This design was run with modified .lib files in place of the original ASAP7 PDK's. Gate delays, capacitances and power were changed (see the excerpt below), so these are not the results of the original ASAP7. The PDK's .lef, .gds and wire RC files are unchanged.

### config.mk
export PLATFORM = asap7
export DESIGN_NAME = fifo_rd_bridge
export DESIGN_NICKNAME = d
export VERILOG_FILES = /design/src/rtl/fifo_rd_bridge.sv
export SDC_FILE = /design/constraint.sdc
export NUM_CORES = 1
export LEC_CHECK = 0
export BC_NLDM_LIB_FILES = /design/modified/asap7sc7p5t_AO_RVT_FF_nldm_211120.lib /design/modified/asap7sc7p5t_INVBUF_RVT_FF_nldm_220122.lib /design/modified/asap7sc7p5t_OA_RVT_FF_nldm_211120.lib /design/modified/asap7sc7p5t_SIMPLE_RVT_FF_nldm_211120.lib /design/modified/asap7sc7p5t_SEQ_RVT_FF_nldm_220123.lib
export BUFFER_PORTS_ARGS = -buffer_cell BUFx2_ASAP7_75t_R
export CAP_MARGIN = 20
export CORE_ASPECT_RATIO = 1.25
export CORE_MARGIN = 1.2
export CORE_UTILIZATION = 40
export CORNER = BC
export DETAILED_ROUTE_END_ITERATION = 10
export HOLD_SLACK_MARGIN = 8.0
export PLACE_DENSITY = 0.62
export SLEW_MARGIN = 15
export SYNTH_ARGS = -nofsm -noshare
export SYNTH_HDL_FRONTEND = slang
export SYNTH_SLANG_ARGS = --single-unit
### constraint.sdc
# times in ps, capacitances in fF
create_clock -name clk -period 185 [get_ports clk]
set_clock_uncertainty 10 [all_clocks]
set_input_delay 37 -clock clk [delete_from_list [all_inputs] [get_ports clk]]
set_output_delay 37 -clock clk [all_outputs]
set_load 1 [all_outputs]
### src/rtl/fifo_rd_bridge.sv
// -----------------------------------------------------------------------------
// fifo_rd_bridge
//
// Read-side companion for the synchronous FIFO. Pops words out of the FIFO,
// captures fifo_dout in the pop cycle (the only cycle it is valid), and
// presents the words downstream as a registered valid/ready stream through a
// 2-entry buffer so that a stalling consumer never loses or duplicates a word.
//
// Parameters
//   DATA_WIDTH  width of FIFO words and stream data
//   CNT_WIDTH   width of the completed-transfer counter
//
// Ports
//   clk         single clock, rising edge
//   rstn        asynchronous active-low reset
//   fifo_empty  FIFO empty flag
//   fifo_dout   FIFO read data, valid only when fifo_pop=1 and fifo_empty=0
//   fifo_pop    pop request to the FIFO
//   flush       synchronous discard of all buffered words
//   m_valid     stream data valid
//   m_ready     consumer accepts
//   m_data      stream data (head entry)
//   occ         buffer occupancy 0..2; this is also the FSM state encoding
//   xfer_cnt    count of completed stream transfers (wraps, no saturation)
//
// Stream handshake: a word transfers on every rising edge where
// m_valid=1 and m_ready=1. Once m_valid is raised, m_valid and m_data hold
// steady until that transfer happens (or a flush discards the word);
// m_valid never depends combinationally on m_ready.
// -----------------------------------------------------------------------------
module fifo_rd_bridge #(
    parameter int DATA_WIDTH = 32,
    parameter int CNT_WIDTH  = 16
) (
    input  logic                  clk,
    input  logic                  rstn,
    input  logic                  fifo_empty,
    input  logic [DATA_WIDTH-1:0] fifo_dout,
    output logic                  fifo_pop,
    input  logic                  flush,
    output logic                  m_valid,
    input  logic                  m_ready,
    output logic [DATA_WIDTH-1:0] m_data,
    output logic [1:0]            occ,
    output logic [CNT_WIDTH-1:0]  xfer_cnt
);

    // State value equals the number of buffered words, so occ is the state.
    typedef enum logic [1:0] {
        S_EMPTY = 2'd0,
        S_ONE   = 2'd1,
        S_TWO   = 2'd2
    } state_t;

    localparam logic [CNT_WIDTH-1:0] CNT_ONE = CNT_WIDTH'(1);

    state_t                r_state;
    logic                  r_valid;
    logic [CNT_WIDTH-1:0]  r_xfer_cnt;
    logic [DATA_WIDTH-1:0] r_buf0;   // head entry, drives m_data
    logic [DATA_WIDTH-1:0] r_buf1;   // second entry

    logic                  w_pop;
    logic                  w_fire;

    // Pop depends only on registered state, fifo_empty, flush and reset.
    // m_ready is deliberately absent so there is no ready-to-pop path; the
    // second buffer entry absorbs the one word popped before the stall is
    // seen. rstn gates the pop so the FIFO is never popped during reset.
    assign w_pop  = rstn & ~fifo_empty & ~flush & (r_state != S_TWO);
    assign w_fire = r_valid & m_ready;

    // Occupancy FSM with registered valid and transfer counter.
    always_ff @(posedge clk or negedge rstn) begin
        if (!rstn) begin
            r_state    <= S_EMPTY;
            r_valid    <= 1'b0;
            r_xfer_cnt <= '0;
        end else begin
            // A transfer that coincides with a flush still completed
            // downstream, so it is always counted.
            if (w_fire) begin
                r_xfer_cnt <= r_xfer_cnt + CNT_ONE;
            end

            if (flush) begin
                r_state <= S_EMPTY;
                r_valid <= 1'b0;
            end else begin
                case (r_state)
                    S_EMPTY: begin
                        if (w_pop) begin
                            r_state <= S_ONE;
                            r_valid <= 1'b1;
                        end
                    end
                    S_ONE: begin
                        if (!w_pop && w_fire) begin
                            r_state <= S_EMPTY;
                            r_valid <= 1'b0;
                        end else if (w_pop && !w_fire) begin
                            r_state <= S_TWO;
                            r_valid <= 1'b1;
                        end
                        // pop&fire and idle both stay in ONE
                    end
                    S_TWO: begin
                        if (w_fire) begin
                            r_state <= S_ONE;
                            r_valid <= 1'b1;
                        end
                    end
                    default: begin
                        r_state <= S_EMPTY;
                        r_valid <= 1'b0;
                    end
                endcase
            end
        end
    end

    // Data path carries no reset: contents are don't-care while the
    // corresponding entry is not occupied.
    always_ff @(posedge clk) begin
        if (w_pop && ((r_state == S_EMPTY) || ((r_state == S_ONE) && w_fire))) begin
            // Head is empty or is leaving this edge: new word becomes head.
            r_buf0 <= fifo_dout;
        end else if (w_pop && (r_state == S_ONE)) begin
            // Head is stalled: park the new word behind it.
            r_buf1 <= fifo_dout;
        end else if ((r_state == S_TWO) && w_fire) begin
            // Head left: second entry advances.
            r_buf0 <= r_buf1;
        end
    end

    assign fifo_pop = w_pop;
    assign m_valid  = r_valid;
    assign m_data   = r_buf0;
    assign occ      = r_state;
    assign xfer_cnt = r_xfer_cnt;

endmodule

### asap7_excerpts/config.mk
# Excerpt of asap7/config.mk
# A value set with ?= is a default, which the design's own settings replace.
export DONT_USE_CELLS          = *x1p*_ASAP7* *xp*_ASAP7*
export DONT_USE_CELLS          += SDF* ICG*
export PLACE_DENSITY ?= 0.60
export MIN_ROUTING_LAYER       ?= M2
export MIN_CLK_ROUTING_LAYER   ?= M4
export MAX_ROUTING_LAYER       ?= M7
### asap7_excerpts/tech.lef
# Excerpt of asap7/lef/asap7_tech_1x_201209.lef
LAYER M1
  TYPE ROUTING ;
  DIRECTION VERTICAL ;
  PITCH 0.036 ;
  WIDTH 0.018 ;
END M1
LAYER M2
  TYPE ROUTING ;
  DIRECTION HORIZONTAL ;
  WIDTH 0.018 ;
  PITCH 0.045 0.036 ;
END M2
LAYER M3
  TYPE ROUTING ;
  DIRECTION VERTICAL ;
  PITCH 0.036 ;
  WIDTH 0.018 ;
END M3
LAYER M4
  TYPE ROUTING ;
  DIRECTION HORIZONTAL ;
  PITCH 0.048 ;
  WIDTH 0.024 ;
END M4
LAYER M5
  TYPE ROUTING ;
  DIRECTION VERTICAL ;
  PITCH 0.048 ;
  WIDTH 0.024 ;
END M5
LAYER M6
  TYPE ROUTING ;
  DIRECTION HORIZONTAL ;
  PITCH 0.064 ;
  WIDTH 0.032 ;
END M6
LAYER M7
  TYPE ROUTING ;
  DIRECTION VERTICAL ;
  PITCH 0.064 ;
  WIDTH 0.032 ;
  TYPE ROUTING ;
  DIRECTION VERTICAL ;
END M7
# Excerpt of asap7/lef/asap7sc7p5t_28_R_1x_220121a.lef
SITE asap7sc7p5t
  CLASS CORE ;
  SIZE 0.054 BY 0.270 ;
END asap7sc7p5t
### asap7_excerpts/setRC.tcl
# Excerpt of asap7/setRC.tcl
# kohm/um and fF/um, for estimates until the routed wires are extracted.
set_layer_rc -layer M2 -resistance 4.62311E-02 -capacitance 1.84542E-01
set_layer_rc -layer M3 -resistance 3.63251E-02 -capacitance 1.53955E-01
set_layer_rc -layer M4 -resistance 2.03083E-02 -capacitance 1.89434E-01
set_layer_rc -layer M5 -resistance 1.93005E-02 -capacitance 1.71593E-01
set_layer_rc -layer M6 -resistance 1.18619E-02 -capacitance 1.76146E-01
set_layer_rc -layer M7 -resistance 1.25311E-02 -capacitance 1.47030E-01
set_wire_rc -signal -resistance 3.23151E-02 -capacitance 1.73323E-01
set_wire_rc -clock -resistance 5.13971E-02 -capacitance 1.44549E-01
### asap7_excerpts/modified/cells.lib
/* modified .lib (not the original values) */
/* Excerpt of the modified library that the flow read. Cells: for some kinds of gate, the type with
   the most instances after synthesis of the first run. It also covers part of the worst setup path
   after layout of the first run. Delay tables are given for some arcs of that path, cut to the rows
   and columns near its slews and loads. Further tables are examples, with their first few index
   points only. Units and nominal conditions, the same in each file, are given once. Everything else
   is left out. */
/* /design/modified/asap7sc7p5t_AO_RVT_FF_nldm_211120.lib (modified) */
library (asap7sc7p5t_AO_RVT_FF_nldm_211120) {
  delay_model : table_lookup;
  capacitive_load_unit (1,ff);
  leakage_power_unit : "1pW";
  time_unit : "1ps";
  voltage_unit : "1V";
  nom_voltage : 0.77;
  lu_table_template (delay_template_7x7_x1) {
    variable_1 : input_net_transition;
    variable_2 : total_output_net_capacitance;
  }
  power_lut_template (power_template_7x7_x1) {
    variable_1 : input_transition_time;
    variable_2 : total_output_net_capacitance;
  }
  cell (AO221x1_ASAP7_75t_R) {
    area : 0.1458;
    leakage_power () {
      value : 169.242;
    }
    pin (Y) {
      direction : output;
      function : "(A1 * A2) + (B1 * B2) + (C)";
      timing () {
        related_pin : "A1";
        timing_sense : positive_unate;
        timing_type : combinational;
        cell_rise (delay_template_7x7_x1) {
          index_1 ("5, 10, 20");
          index_2 ("0.72, 1.44, 2.88");
          values ( \
            "25.4661, 28.7342, 34.3503", \
            "27.1784, 30.4508, 36.0836", \
            "31.0615, 34.3213, 39.935" \
          );
        }
      }
      internal_power () {
        related_pin : "C";
        when : "(!A1 * !A2 * !B1 * !B2)";
        rise_power (power_template_7x7_x1) {
          index_1 ("5, 10");
          index_2 ("0.72, 1.44, 2.88");
          values ( \
            "0.100337, 0.104356, 0.108822", \
            "0.0973936, 0.101225, 0.104739" \
          );
        }
      }
    }
    pin (A1) {
      direction : input;
      capacitance : 0.54013;
    }
    pin (A2) {
      direction : input;
      capacitance : 0.504918;
    }
    pin (B1) {
      direction : input;
      capacitance : 0.587548;
    }
    pin (B2) {
      direction : input;
      capacitance : 0.553714;
    }
    pin (C) {
      direction : input;
      capacitance : 0.550444;
    }
  }
}
/* /design/modified/asap7sc7p5t_INVBUF_RVT_FF_nldm_220122.lib (modified) */
library (asap7sc7p5t_INVBUF_RVT_FF_nldm_211120) {
  lu_table_template (delay_template_7x7_x1) {
    variable_1 : input_net_transition;
    variable_2 : total_output_net_capacitance;
  }
  power_lut_template (power_template_7x7_x1) {
    variable_1 : input_transition_time;
    variable_2 : total_output_net_capacitance;
  }
  cell (BUFx2_ASAP7_75t_R) {
    area : 0.0729;
    leakage_power () {
      value : 97.416;
    }
    pin (Y) {
      direction : output;
      function : "A";
    }
    pin (A) {
      direction : input;
      capacitance : 0.582812;
    }
  }
  cell (BUFx3_ASAP7_75t_R) {
    area : 0.08748;
    pin (Y) {
      direction : output;
      function : "A";
      timing () {
        related_pin : "A";
        timing_sense : positive_unate;
        timing_type : combinational;
        cell_rise (delay_template_7x7_x1) {
          index_1 ("5, 10");
          index_2 ("1.44, 2.88");
          values ( \
            "13.6869, 15.6594", \
            "15.4908, 17.4376" \
          );
        }
      }
    }
    pin (A) {
      direction : input;
      capacitance : 0.700448;
    }
  }
  cell (BUFx6f_ASAP7_75t_R) {
    area : 0.1458;
    pin (Y) {
      direction : output;
      function : "A";
      timing () {
        related_pin : "A";
        timing_sense : positive_unate;
        timing_type : combinational;
        cell_rise (delay_template_7x7_x1) {
          index_1 ("10, 20, 40");
          index_2 ("2.88, 5.76");
          values ( \
            "15.0511, 17.0455", \
            "18.0427, 20.0601", \
            "22.141, 24.215" \
          );
        }
      }
    }
    pin (A) {
      direction : input;
      capacitance : 1.34649;
    }
  }
  cell (INVx1_ASAP7_75t_R) {
    area : 0.04374;
    leakage_power () {
      value : 60.6661;
    }
    pin (Y) {
      direction : output;
      function : "!A";
      internal_power () {
        related_pin : "A";
        rise_power (power_template_7x7_x1) {
          index_1 ("5, 10");
          index_2 ("0.72, 1.44");
          values ( \
            "0.152992, 0.157567", \
            "0.147305, 0.150059" \
          );
        }
      }
    }
    pin (A) {
      direction : input;
      capacitance : 0.779436;
    }
  }
  cell (INVx2_ASAP7_75t_R) {
    area : 0.05832;
    pin (Y) {
      direction : output;
      function : "!A";
      timing () {
        related_pin : "A";
        timing_sense : negative_unate;
        timing_type : combinational;
        cell_rise (delay_template_7x7_x1) {
          index_1 ("20, 40, 80");
          index_2 ("1.44, 2.88");
          values ( \
            "8.83708, 12.0513", \
            "11.7465, 15.9977", \
            "15.7745, 21.5757" \
          );
        }
      }
    }
    pin (A) {
      direction : input;
      capacitance : 1.50531;
    }
  }
}
/* /design/modified/asap7sc7p5t_OA_RVT_FF_nldm_211120.lib (modified) */
library (asap7sc7p5t_OA_RVT_FF_nldm_211120) {
  lu_table_template (delay_template_7x7_x1) {
    variable_1 : input_net_transition;
    variable_2 : total_output_net_capacitance;
  }
  cell (OA21x2_ASAP7_75t_R) {
    area : 0.10206;
    leakage_power () {
      value : 158.647;
    }
    pin (Y) {
      direction : output;
      function : "(A1 * B) + (A2 * B)";
      timing () {
        related_pin : "A1";
        timing_sense : positive_unate;
        timing_type : combinational;
        cell_rise (delay_template_7x7_x1) {
          index_1 ("5, 10");
          index_2 ("1.44, 2.88, 5.76");
          values ( \
            "16.0957, 18.7, 23.1608", \
            "17.5997, 20.2046, 24.662" \
          );
        }
      }
    }
    pin (A1) {
      direction : input;
      capacitance : 0.537971;
    }
    pin (A2) {
      direction : input;
      capacitance : 0.564186;
    }
    pin (B) {
      direction : input;
      capacitance : 0.553599;
    }
  }
}
/* /design/modified/asap7sc7p5t_SIMPLE_RVT_FF_nldm_211120.lib (modified) */
library (asap7sc7p5t_SIMPLE_RVT_FF_nldm_250407) {
  lu_table_template (delay_template_7x7) {
    variable_1 : input_net_transition;
    variable_2 : total_output_net_capacitance;
  }
  cell (AND2x2_ASAP7_75t_R) {
    area : 0.08748;
    cell_leakage_power : 103.27;
    leakage_power () {
      value : 103.27;
    }
    pin (Y) {
      direction : output;
      function : "(A * B)";
      timing () {
        related_pin : "A";
        timing_sense : positive_unate;
        timing_type : combinational;
        cell_rise (delay_template_7x7) {
          index_1 ("5, 10, 20");
          index_2 ("1.44, 2.88");
          values ( \
            "17.5918, 20.604", \
            "18.766, 21.7753", \
            "20.8615, 23.8868" \
          );
        }
      }
    }
    pin (A) {
      direction : input;
      capacitance : 0.52594;
    }
    pin (B) {
      direction : input;
      capacitance : 0.53662;
    }
  }
  cell (NAND2x1_ASAP7_75t_R) {
    area : 0.08748;
    cell_leakage_power : 85.4367;
    leakage_power () {
      value : 85.4367;
    }
    pin (Y) {
      direction : output;
      function : "(!A) + (!B)";
      timing () {
        related_pin : "A";
        timing_sense : negative_unate;
        timing_type : combinational;
        cell_rise (delay_template_7x7) {
          index_1 ("5, 10, 20");
          index_2 ("0.72, 1.44, 2.88");
          values ( \
            "8.99573, 11.3184, 15.8332", \
            "10.897, 13.2335, 17.7791", \
            "14.2614, 17.0414, 21.7662" \
          );
        }
      }
    }
    pin (A) {
      direction : input;
      capacitance : 1.19767;
    }
    pin (B) {
      direction : input;
      capacitance : 1.19941;
    }
  }
  cell (NOR2x1_ASAP7_75t_R) {
    area : 0.08748;
    cell_leakage_power : 66.9744;
    leakage_power () {
      value : 66.9744;
    }
    pin (Y) {
      direction : output;
      function : "(!A * !B)";
      timing () {
        related_pin : "A";
        timing_sense : negative_unate;
        timing_type : combinational;
        cell_rise (delay_template_7x7) {
          index_1 ("5, 10, 20");
          index_2 ("0.72, 1.44");
          values ( \
            "6.31528, 8.07355", \
            "7.44964, 9.26403", \
            "8.91106, 11.0743" \
          );
        }
      }
    }
    pin (A) {
      direction : input;
      capacitance : 1.43806;
    }
    pin (B) {
      direction : input;
      capacitance : 1.45753;
    }
  }
  cell (OR3x1_ASAP7_75t_R) {
    area : 0.08748;
    cell_leakage_power : 162.359;
    leakage_power () {
      value : 162.359;
    }
    pin (Y) {
      direction : output;
      function : "(A) + (B) + (C)";
      timing () {
        related_pin : "A";
        timing_sense : positive_unate;
        timing_type : combinational;
        cell_rise (delay_template_7x7) {
          index_1 ("5, 10, 20");
          index_2 ("0.72, 1.44");
          values ( \
            "7.38929, 8.92891", \
            "8.43023, 9.9718", \
            "9.85206, 11.4158" \
          );
        }
      }
    }
    pin (A) {
      direction : input;
      capacitance : 0.83673;
    }
    pin (B) {
      direction : input;
      capacitance : 0.784879;
    }
    pin (C) {
      direction : input;
      capacitance : 0.827223;
    }
  }
  cell (TIEHIx1_ASAP7_75t_R) {
    area : 0.04374;
    cell_leakage_power : 0.908088;
    leakage_power () {
      value : 0.908088;
    }
    pin (H) {
      direction : output;
      function : "1";
    }
  }
  cell (XNOR2x2_ASAP7_75t_R) {
    area : 0.16038;
    cell_leakage_power : 237.722;
    leakage_power () {
      value : 237.722;
    }
    pin (Y) {
      direction : output;
      function : "(A * B) + (!A * !B)";
      timing () {
        related_pin : "A";
        timing_sense : non_unate;
        timing_type : combinational;
        cell_rise (delay_template_7x7) {
          index_1 ("5, 10, 20");
          index_2 ("1.44, 2.88, 5.76");
          values ( \
            "22.3941, 24.8429, 29.2394", \
            "23.642, 26.0966, 30.4886", \
            "25.8259, 28.2774, 32.6808" \
          );
        }
      }
    }
    pin (A) {
      direction : input;
      capacitance : 1.10388;
    }
    pin (B) {
      direction : input;
      capacitance : 1.03463;
    }
  }
}
/* /design/modified/asap7sc7p5t_SEQ_RVT_FF_nldm_220123.lib (modified) */
library (asap7sc7p5t_SEQ_RVT_FF_nldm_220123) {
  lu_table_template (delay_template_7x7) {
    variable_1 : input_net_transition;
    variable_2 : total_output_net_capacitance;
  }
  power_lut_template (passive_power_template_7x1) {
    variable_1 : input_transition_time;
  }
  cell (DFFASRHQNx1_ASAP7_75t_R) {
    area : 0.37908;
    pin (QN) {
      direction : output;
      function : "IQN";
      timing () {
        related_pin : "CLK";
        timing_sense : non_unate;
        timing_type : rising_edge;
        cell_fall (delay_template_7x7) {
          index_1 ("20, 40");
          index_2 ("0.72, 1.44, 2.88");
          values ( \
            "48.211, 52.8332, 60.2969", \
            "53.1081, 57.7264, 65.1793" \
          );
        }
      }
    }
    pin (CLK) {
      direction : input;
      capacitance : 0.583656;
    }
    pin (D) {
      direction : input;
      capacitance : 0.723178;
    }
    pin (RESETN) {
      direction : input;
      capacitance : 0.931374;
    }
    pin (SETN) {
      direction : input;
      capacitance : 1.35077;
    }
    ff (IQN,IQNN) {
      clear : "!SETN";
      clocked_on : "CLK";
      next_state : "!D";
      preset : "!RESETN";
    }
  }
  cell (DFFHQNx1_ASAP7_75t_R) {
    area : 0.2916;
    leakage_power () {
      value : 159.74;
    }
    pin (QN) {
      direction : output;
      function : "IQN";
    }
    pin (CLK) {
      direction : input;
      capacitance : 0.605532;
      internal_power () {
        when : "(!D * !QN)";
        fall_power (passive_power_template_7x1) {
          index_1 ("5, 10, 20");
          values ( \
            "0.635046, 0.62992, 0.625358" \
          );
        }
      }
    }
    pin (D) {
      direction : input;
      capacitance : 0.720766;
    }
    ff (IQN,IQNN) {
      clocked_on : "CLK";
      next_state : "!D";
    }
  }
}
The following results are with the modified .lib, not the original.
* Cells and area after synthesis of the first run, for the excerpt's cell types *
cells by type
  cell type                      count  area of all instances (um^2)
  INVx1                          84     3.674
  DFFHQNx1                       64     18.662
  NOR2x1                         36     3.149
  OR3x1                          36     3.149
  OA21x2                         35     3.572
  AO221x1                        32     4.666
  DFFASRHQNx1                    19     7.203
  BUFx2                          18     1.312
  XNOR2x2                        14     2.245
  BUFx6f                         4      0.583
  AND2x2                         3      0.262
  INVx2                          2      0.117
  NAND2x1                        1      0.087
  TIEHIx1                        1      0.044
  types not in the excerpt (11)  30     3.106
  all cells                      379    51.832

* Worst setup path after layout of the first run, arc by arc *
Loads are pin plus wire capacitance. Wire resistance can move a delay away from a plain table lookup.

launch
  path kind = flip-flop to output port
  launch clock arrival = 57.1 ps

arcs
  cell type    timing arc  edge in and out  input wire delay (ps)  input slew (ps)  load (fF)  cell delay (ps)
  DFFASRHQNx1  CLK->QN     rise->fall       0.0                    23.6             2.72       60.2
  INVx2        A->Y        fall->rise       0.3                    31.3             2.14       12.3
  BUFx6f       A->Y        rise->rise       0.1                    14.9             2.77       16.4
  OA21x2       A1->Y       rise->rise       0.1                    7.4              1.06       16.1
  BUFx3        A->Y        rise->rise       0.2                    7.7              1.28       14.4

at the end point
  arrival = 177.4 ps
  required time = 138.0 ps
  setup slack = -39.4 ps

The following results are with the modified .lib, not the original.
==> metrics, run 1 <==
H-tree depth=3; total core area=125 um^2; Post-Syn Area=51.8 um^2; synth top area cells=DFFHQNx1, DFFASRHQNx1, AO221x1; Net Sw Frac=33.1%; CP delay by family, top=flip-flops; Tmin final=224 ps; vias in the first global route=4,325; worst hold path class=in -> async; Peak VDD IR=9.39 mV; DR WL M4=106 um; internal power=1.50 mW; Die Area=190 um^2; Chip Height=15.1 um; Place WS=-12.1 ps; critical path capture point type=output pin; Slew Limit Fails=0; power share of the sequential group=44.0%; measured slew at the worst slew-check pin=40.1 ps; DR DRC count=0; design area=78.2 um^2; hold_ws=8.82 ps; drt initial violations=136; Placement Rows=46; R2R setup slack=-23 ps; Layout area overhead=50.8%; Placed Area=63.5 um^2; outcome=finished with violations; Max Clk Rate=4.46 GHz; crit path max fanout=3; GPL Wtd Cong=0.551; final hold violations=0; R2R depth=6; CTS tree=built; CP bufs+invs=3; hpwl dp=805 um; Final nets=680; final setup fails=96; failing checks=setup timing; GR peak layer=M3; Static Leak=59.9 nW; Setup crit start kind=flop; share of the synthesized area in the top cell type=36.0%; pwr dens=28,600 nW/um^2; Setup CP Type=reg -> out; M3 usage in global routing=16.8%; Max-cap violations=0; required time worst endpoint=138 ps; syn avg cell area=0.137 um^2; synth warn=1; Synth area leader=DFFHQNx1; multi-input gate area in the final layout=20.2 um^2; n_diodes=0; share of cells above drive strength 1=52.6%; global route overflow=0; port bufs=88; reg2reg start=m_valid$_DFFE_PN0P_; fin crit share=121%; largest net degree at the start of global routing=21; Clock Latency Late Sink=59 ps; CP peak stage delay=60 ps; CP Cell Sequence=INVx2 > BUFx6f > OA21x2 > BUFx3; GR Util M4=2.75%; CTS Buf Count=9; Total Power=2.24 mW; M3 WL post-DR=645 um; clk buf depth=2; post-synth cell types=25; IO Pins=89; post-route setup TNS=-1581 ps; via-per-instance ratio=5.97; Clock power frac=19.4%; DRT Pass-1 Iters=4; M2 wire length=469 um; slowest CP cell=DFFASRHQNx1; GR Util M2=16.7%; FF/Latch Area=25.9 um^2; Global Route Usage Sum=8.06%; Initial Util=41.3%; Seq cells post-synth=83; Net Sw Power=0.739 mW; Worst Slack Setup Final=-39.4 ps; Reg-to-Reg End=m_data[11]$_DFFE_PP_; TritonCTS Sinks=83; cells after synthesis=379; routed vias=4,419; RSZ-0062 raised after global routing=yes; filler cell count=652; Die Wd=12.6 um; Routed wire per std cell=1.72 um; DRT antenna net count=0; crit path DAT=177 ps; register area share after synthesis=49.9%; Total Wirelength=1270 um; Reg clk slew, reported paths=24 ps; first-pass GRT wire length=2010 um; worst rel slew slack=87.5%; fraction of power consumed by combinational cells=36.6%; root buf cell=BUFx4
worst max path at each step:
stage                                 to  cells past startpoint               start
floorplan           m_data[10]$_DFFE_PP_                      6  occ[1]$_DFFE_PN0P_
global placement    m_data[12]$_DFFE_PP_                      6             m_ready
detailed placement  m_data[22]$_DFFE_PP_                      5  occ[1]$_DFFE_PN0P_
CTS                             fifo_pop                      4  occ[0]$_DFFE_PN0P_
global route                    fifo_pop                      4  occ[0]$_DFFE_PN0P_
finish                          fifo_pop                      4  occ[0]$_DFFE_PN0P_
worst register-to-register path, stage by stage, from the launching register on:
cell	delay [ps]
DFFASRHQNx1	58
BUFx3	25
OA21x2	21
BUFx6f	17
NOR2x2	16
BUFx6f	22
AO221x1	28
layout by cell type (no fill, tap or decap), drive strengths merged:
cell type  count
DFFHQN        64
AO221         32
AO32           1
OA21          35
AO21           4
DFFASRHQN     19
AND3           2
TIEHI         19
AND4           1
OAI21          2
OR4           10
AND2           3
NOR2          36
AOI21          1
XNOR2         14
OR5            6
INV           91
OR2            1
OR3           36
NAND2          1
BUF          270
layer usage:
metal	vias to the layer above	share of wire (%)
M7	-	0
M6	0	0
M5	0	4.1
M4	61	8.3
M3	263	51
M2	2338	37
M1	1757	-
flip-flops by register name, summed over array words and instances, names as in the netlist:
register  count
m_valid       1
r_buf1       32
occ           2
xfer_cnt     16
m_data       32
repair_timing:
| item | CTS | global route |
|---|---|---|
| resized for setup | 70 | 43 |
| hold buffers | 66 | 0 |
| pin swaps | 44 | 18 |
| setup buffers | 48 | 14 |
| endpoints found under the hold margin | 85 | 0 |
| cloned | 7 | 3 |
| endpoints found under the setup margin | 92 | 126 |
layout make-up:
type,count,share of cell area [%]
multi-input cells,185,25.8
inverters,87,5.05
well taps,92,3.43
repair buffers,258,29.3
clock inverters,4,0.354
clock buffers,12,1.86
tie cells,19,1.06
flip-flops and latches,83,33.1
kinds of logic after synthesis:
logic type,after synthesis,share of synthesized area [%]
buffers and inverters,110,11.4
AND/OR/NAND/NOR,96,16.8
flip-flops,83,49.9
AO/OA/AOI/OAI,75,17.5
XOR/XNOR,14,4.33
other,1,0.0844
Yosys cell counts:
cell and count:
AND4x1 1, INVx1 84, INVx2 2, OR4x1 10, INVx4 1, AO21x1 4
OR3x1 36, OR2x2 1, BUFx6f 4, XNOR2x2 14, BUFx2 18, OA21x2 35
NAND2x1 1, AND2x2 3, BUFx4f 1, TIEHIx1 1, OAI21x1 2, DFFASRHQNx1 19
OR5x1 6, NOR2x1 36, AOI21x1 1, AO32x1 1, AND3x1 2, DFFHQNx1 64
AO221x1 32
power by group through the flow:
stage                     combinational [mW]  sequential, mW  clock, mW
after floorplan                        0.401            1.01          0
after global placement                 0.590            1.02          0
after detailed placement               0.597            1.02          0
after CTS                              0.761           0.983      0.440
after global routing                   0.857           0.995      0.460
final                                  0.818           0.983      0.435
metrics by stage:
| step | utilization, % | instances |
|---|---|---|
| 3_3_place_gp | 50.7 | 593 |
| 5_1_grt | 62.3 | 740 |
| 4_1_cts | 60.9 | 726 |
| 6_report | 62.3 | 740 |
| 2_1_floorplan | - | 397 |
| 3_5_place_dp | 50.7 | 593 |
Power figures use the tool's default switching activity.
==> run 2: changes to the inputs <==
--- a/config.mk
+++ b/config.mk
@@ -10,11 +10,12 @@
 export CAP_MARGIN = 20
 export CORE_ASPECT_RATIO = 1.25
 export CORE_MARGIN = 1.2
-export CORE_UTILIZATION = 40
+export CORE_UTILIZATION = 33
 export CORNER = BC
 export DETAILED_ROUTE_END_ITERATION = 10
 export HOLD_SLACK_MARGIN = 8.0
-export PLACE_DENSITY = 0.62
+export PLACE_DENSITY = 0.53
+export RECOVER_POWER = 50
 export SLEW_MARGIN = 15
 export SYNTH_ARGS = -nofsm -noshare
 export SYNTH_HDL_FRONTEND = slang
The following results are with the modified .lib, not the original.
==> run 2 against run 1 <==
- the flow still finishes with violations (setup timing)
- combinational power decreased by 1%
- clock-buffer cell count rose by 1
- fmax decreased by 1.4%
- critical path depth unchanged
- via count down 3.4%
- sequential cell count is the same
- critical path type unchanged
- largest cell class unchanged
==> metrics, run 2 (same netlist as run 1, synthesis figures left out) <==
Global Route Usage Sum=7.12%; DRT antenna net count=0; CTS Buf Count=9; via-per-instance ratio=5.79; GPL Wtd Cong=0.541; first-pass GRT wire length=2000 um; Initial Util=33.8%; Total Wirelength=1300 um; crit path max fanout=3; TritonCTS Sinks=83; IO Pins=89; Max Clk Rate=4.40 GHz; routed vias=4,270; hold_ws=12.7 ps; crit path DAT=181 ps; Hold Path Origin=flush; Chip Height=16.4 um; port bufs=88; post-route setup TNS=-1927 ps; DRT Pass-1 Iters=4; design area=77.2 um^2; global route overflow=0; vias in the first global route=4,180; CTS tree=built; Setup CP Type=reg -> out; Place WS=-30.2 ps; Die Area=223 um^2; Routed wire per std cell=1.76 um; Tmin final=228 ps; Max-cap violations=0; n_diodes=0; DR WL M4=106 um; Setup crit start kind=flop; worst rel slew slack=81.5%; largest net degree at the start of global routing=18; filler cell count=840; drt initial violations=130; final hold violations=0; Final nets=669; critical path capture point type=output pin; dpl cells=603; FF/Latch Area=25.9 um^2; pwr dens=28,700 nW/um^2; clk buf depth=2; root buf cell=BUFx4; required time worst endpoint=138 ps; Layout area overhead=48.9%; total core area=153 um^2; Placement Rows=51; worst setup path startpoint=occ[0]$_DFFE_PN0P_; outcome=finished with violations; fin crit share=123%; final setup fails=96; multi-input gate area in the final layout=20.2 um^2; DR DRC count=0; reg2reg start=occ[1]$_DFFE_PN0P_; most common cell after layout, fill and taps aside=BUFx2; M2 wire length=484 um; hpwl dp=849 um; commonest cells after routing, fill and taps aside=BUFx2, BUFx3, INVx1; Die Wd=13.6 um; H-tree depth=3; measured slew at the worst slew-check pin=59.3 ps; Peak VDD IR=8.62 mV; worst hold path class=in -> reg; Worst Slack Setup Final=-42.5 ps; M3 WL post-DR=665 um; share of cells above drive strength 1=51.7%; RSZ-0062 raised after global routing=yes; Slew Limit Fails=0; failing checks=setup timing; Placed Area=63.9 um^2; Finished Layout Cells=738; Static Leak=58.3 nW; Clock Latency Late Sink=57 ps; Reg clk slew, reported paths=23 ps
run 2: final timing paths:
| kind | cells past startpoint | end | slack, ps |
|---|---|---|---|
| max | 4 | fifo_pop | -43 |
| min | 5 | occ[1]$_DFFE_PN0P_ | 13 |
| max reg2reg | 7 | r_buf1[2]$_DFFE_PP_ | -25 |
| min reg2reg | 2 | r_buf1[1]$_DFFE_PP_ | 48 |
| max in group asynchronous | 4 | xfer_cnt[4]$_DFFE_PN0P_ | 122 |
| min in group asynchronous | 4 | xfer_cnt[2]$_DFFE_PN0P_ | 15 |
run 2: timing repair:
action,4_1_cts,5_1_grt
hold buffers,67,0
setup buffers,34,11
hold endpoints to repair,73,0
endpoints found under the setup margin,95,122
pin swaps,28,19
resized for setup,62,37
cloned,7,3
run 2: final cells by class:
cell class,instances,area share [%]
Tie cell,19,1.08
Inverter,87,5.14
Clock inverter,2,0.170
Clock buffer,13,1.96
Sequential cell,83,33.5
Tap cell,102,3.85
Timing Repair Buffer,247,28.1
Multi-Input combinational cell,185,26.2
run 2: layer usage:
layer / vias to the layer above / share of wire (%) / GRT usage [%]
M1: 1734 / - / -
M2: 2252 / 37 / 14.7
M3: 233 / 51 / 15.2
M4: 51 / 8.2 / 2.61
M5: 0 / 3.0 / 2.06
M6: 0 / 0 / 0
M7: - / 0 / 0
run 2: metrics by stage:
step | util (%) | power [mW]
after CTS | 49.2 | 2.19
after floorplan | - | 1.41
after detailed placement | 41.7 | 1.62
after global placement | 41.7 | 1.62
after global routing | 50.4 | 2.30
final | 50.4 | 2.22
run 2: where the power goes:
group / switching (mW) / internal [mW] / total [mW]
registers: 0.134 / 0.851 / 0.985
clock network: 0.252 / 0.170 / 0.422
logic: 0.340 / 0.470 / 0.810
run 2: critical path: stages (launching register included):
cell and delay [ps]:
DFFASRHQNx1 62, INVx2 13, BUFx6f 17, OA21x2 16, BUFx3 15
==> run 3: changes to the inputs <==
--- a/config.mk
+++ b/config.mk
@@ -8,13 +8,13 @@
 export BC_NLDM_LIB_FILES = /design/modified/asap7sc7p5t_AO_RVT_FF_nldm_211120.lib /design/modified/asap7sc7p5t_INVBUF_RVT_FF_nldm_220122.lib /design/modified/asap7sc7p5t_OA_RVT_FF_nldm_211120.lib /design/modified/asap7sc7p5t_SIMPLE_RVT_FF_nldm_211120.lib /design/modified/asap7sc7p5t_SEQ_RVT_FF_nldm_220123.lib
 export BUFFER_PORTS_ARGS = -buffer_cell BUFx2_ASAP7_75t_R
 export CAP_MARGIN = 20
-export CORE_ASPECT_RATIO = 1.25
+export CORE_ASPECT_RATIO = 0.9
 export CORE_MARGIN = 1.2
-export CORE_UTILIZATION = 33
+export CORE_UTILIZATION = 38
 export CORNER = BC
 export DETAILED_ROUTE_END_ITERATION = 10
 export HOLD_SLACK_MARGIN = 8.0
-export PLACE_DENSITY = 0.53
+export PLACE_DENSITY = 0.6
 export RECOVER_POWER = 50
 export SLEW_MARGIN = 15
 export SYNTH_ARGS = -nofsm -noshare
The following results are with the modified .lib, not the original.
==> run 3 against run 2 <==
- the flow still finishes with violations (setup timing)
- routed wire length is 1.3% higher
- first-iteration DRC count is 6.9% lower
- via count is 3.2% higher
- clock power is 3% lower
- critical path depth stayed put
- power is 0.61% higher
- sequential cell count stayed put
- register-to-register slack worse by 9 ps
- utilization is 8.9 points higher
- worst hold slack worse by 0.22 ps
==> metrics, run 3 (same netlist as run 1, synthesis figures left out) <==
Placed Area=63.3 um^2; DR DRC count=0; H-tree depth=3; Total Wirelength=1310 um; Setup crit start kind=flop; measured slew at the worst slew-check pin=60.7 ps; failing checks=setup timing; share of cells above drive strength 1=53.2%; Clock power frac=18.4%; outcome=finished with violations; Global Route Usage Sum=8.04%; Final nets=688; DRT antenna net count=0; Reg clk slew, reported paths=26 ps; design area=78.5 um^2; Total Power=2.23 mW; drt initial violations=121; Static Leak=60.9 nW; filler cell count=667; total core area=132 um^2; multi-input gate area in the final layout=20.2 um^2; Net Sw Power=0.760 mW; Routed wire per std cell=1.78 um; FF/Latch Area=25.9 um^2; Slew Limit Fails=0; RSZ-0062 raised after global routing=yes; CTS Buf Count=9; vias in the first global route=4,155; Initial Util=39.2%; final hold violations=0; Max Clk Rate=4.40 GHz; worst rel slew slack=81.0%; Peak VDD IR=7.64 mV; Die Wd=14.7 um; Max-cap violations=0; Tmin final=227 ps; via-per-instance ratio=5.99; Die Area=198 um^2; fin crit share=123%; Worst Slack Setup Final=-42.1 ps; largest net degree at the start of global routing=24; TritonCTS Sinks=83; required time worst endpoint=138 ps; fraction of power consumed by combinational cells=37.6%; hpwl dp=799 um; power share of the sequential group=44.0%; critical path capture point type=output pin; port bufs=88; most common cell after layout, fill and taps aside=BUFx3; Placement Rows=40; crit path max fanout=3; Chip Height=13.5 um; root buf cell=BUFx4; crit path DAT=180 ps; commonest cells after routing, fill and taps aside=BUFx3, BUFx2, INVx1; Layout area overhead=51.4%; Net Sw Frac=34.1%; IO Pins=89; routed vias=4,405; DRT Pass-1 Iters=4; internal power=1.47 mW; CTS tree=built; global route overflow=0; final setup fails=99; worst hold path class=in -> reg; clk buf depth=2; Setup CP Type=reg -> out; GPL Wtd Cong=0.528; n_diodes=0; pwr dens=28,400 nW/um^2; first-pass GRT wire length=2010 um; Clock Latency Late Sink=60 ps
run 3: final timing paths:
check	startpoint	depth (start not counted)	slack (ps)	end
worst max-delay path	occ[0]$_DFFE_PN0P_	4	-42	fifo_pop
worst max register to register	occ[1]$_DFFE_PN0P_	7	-35	m_data[19]$_DFFE_PP_
min in group asynchronous	rstn	4	13	xfer_cnt[10]$_DFFE_PN0P_
worst min register to register	r_buf1[5]$_DFFE_PP_	2	48	r_buf1[5]$_DFFE_PP_
worst min-delay path	fifo_empty	4	12	occ[0]$_DFFE_PN0P_
max in group asynchronous	rstn	4	123	xfer_cnt[2]$_DFFE_PN0P_
run 3: area by class of cell:
cell class | instances | share of cell area (%)
multi-input cells | 185 | 25.7
well taps | 80 | 2.97
inverters | 87 | 5.05
clock buffers | 10 | 1.28
tie cells | 19 | 1.06
repair buffers | 266 | 30.3
clock inverters | 6 | 0.632
flip-flops and latches | 83 | 32.9
run 3: power groups by stage:
stage | combinational, mW | sequential [mW] | clock, mW
after global placement | 0.602 | 1.01 | 0
after global routing | 0.882 | 0.992 | 0.432
final | 0.840 | 0.981 | 0.410
after floorplan | 0.401 | 1.01 | 0
after CTS | 0.766 | 0.981 | 0.414
after detailed placement | 0.607 | 1.01 | 0
run 3: worst max-delay path, cell delays in order, from the launching register on:
cell         delay, ps
DFFASRHQNx1         61
INVx2               12
BUFx6f              16
OA21x2              15
BUFx3               15
run 3: per-stage QoR:
step / utilization [%] / hold slack, ps / std cells / setup TNS (ps) / setup WS, ps
after floorplan: - / 7.05 / 397 / -1459 / -25.5
after global placement: 47.8 / 46.7 / 580 / -946 / -24.7
after detailed placement: 47.8 / 46.8 / 580 / -999 / -26.0
after CTS: 57.4 / 9.73 / 716 / -2202 / -41.6
after global routing: 59.3 / 9.60 / 736 / -2785 / -48.0
final: 59.3 / 12.5 / 736 / -2178 / -42.1
run 3: what timing repair did:
action                                  CTS  global route
setup buffers                            42            21
hold endpoints to repair                 75             0
endpoints found under the setup margin   94           130
hold buffers                             69             0
pin swaps                                15             8
cloned                                   10             2
gates resized for setup                  66            46
run 3: metal layers:
metal  wire length (um)  global-route usage [%]  vias up  share of wire, %
M1                    -                       -     1773                 -
M2                  530                    18.2     2330                40
M3                  605                    15.2      254                46
M4                  132                    3.48       48                10
M5                   45                    2.57        0               3.4
M6                    0                       0        0                 0
M7                    0                       0        -                 0
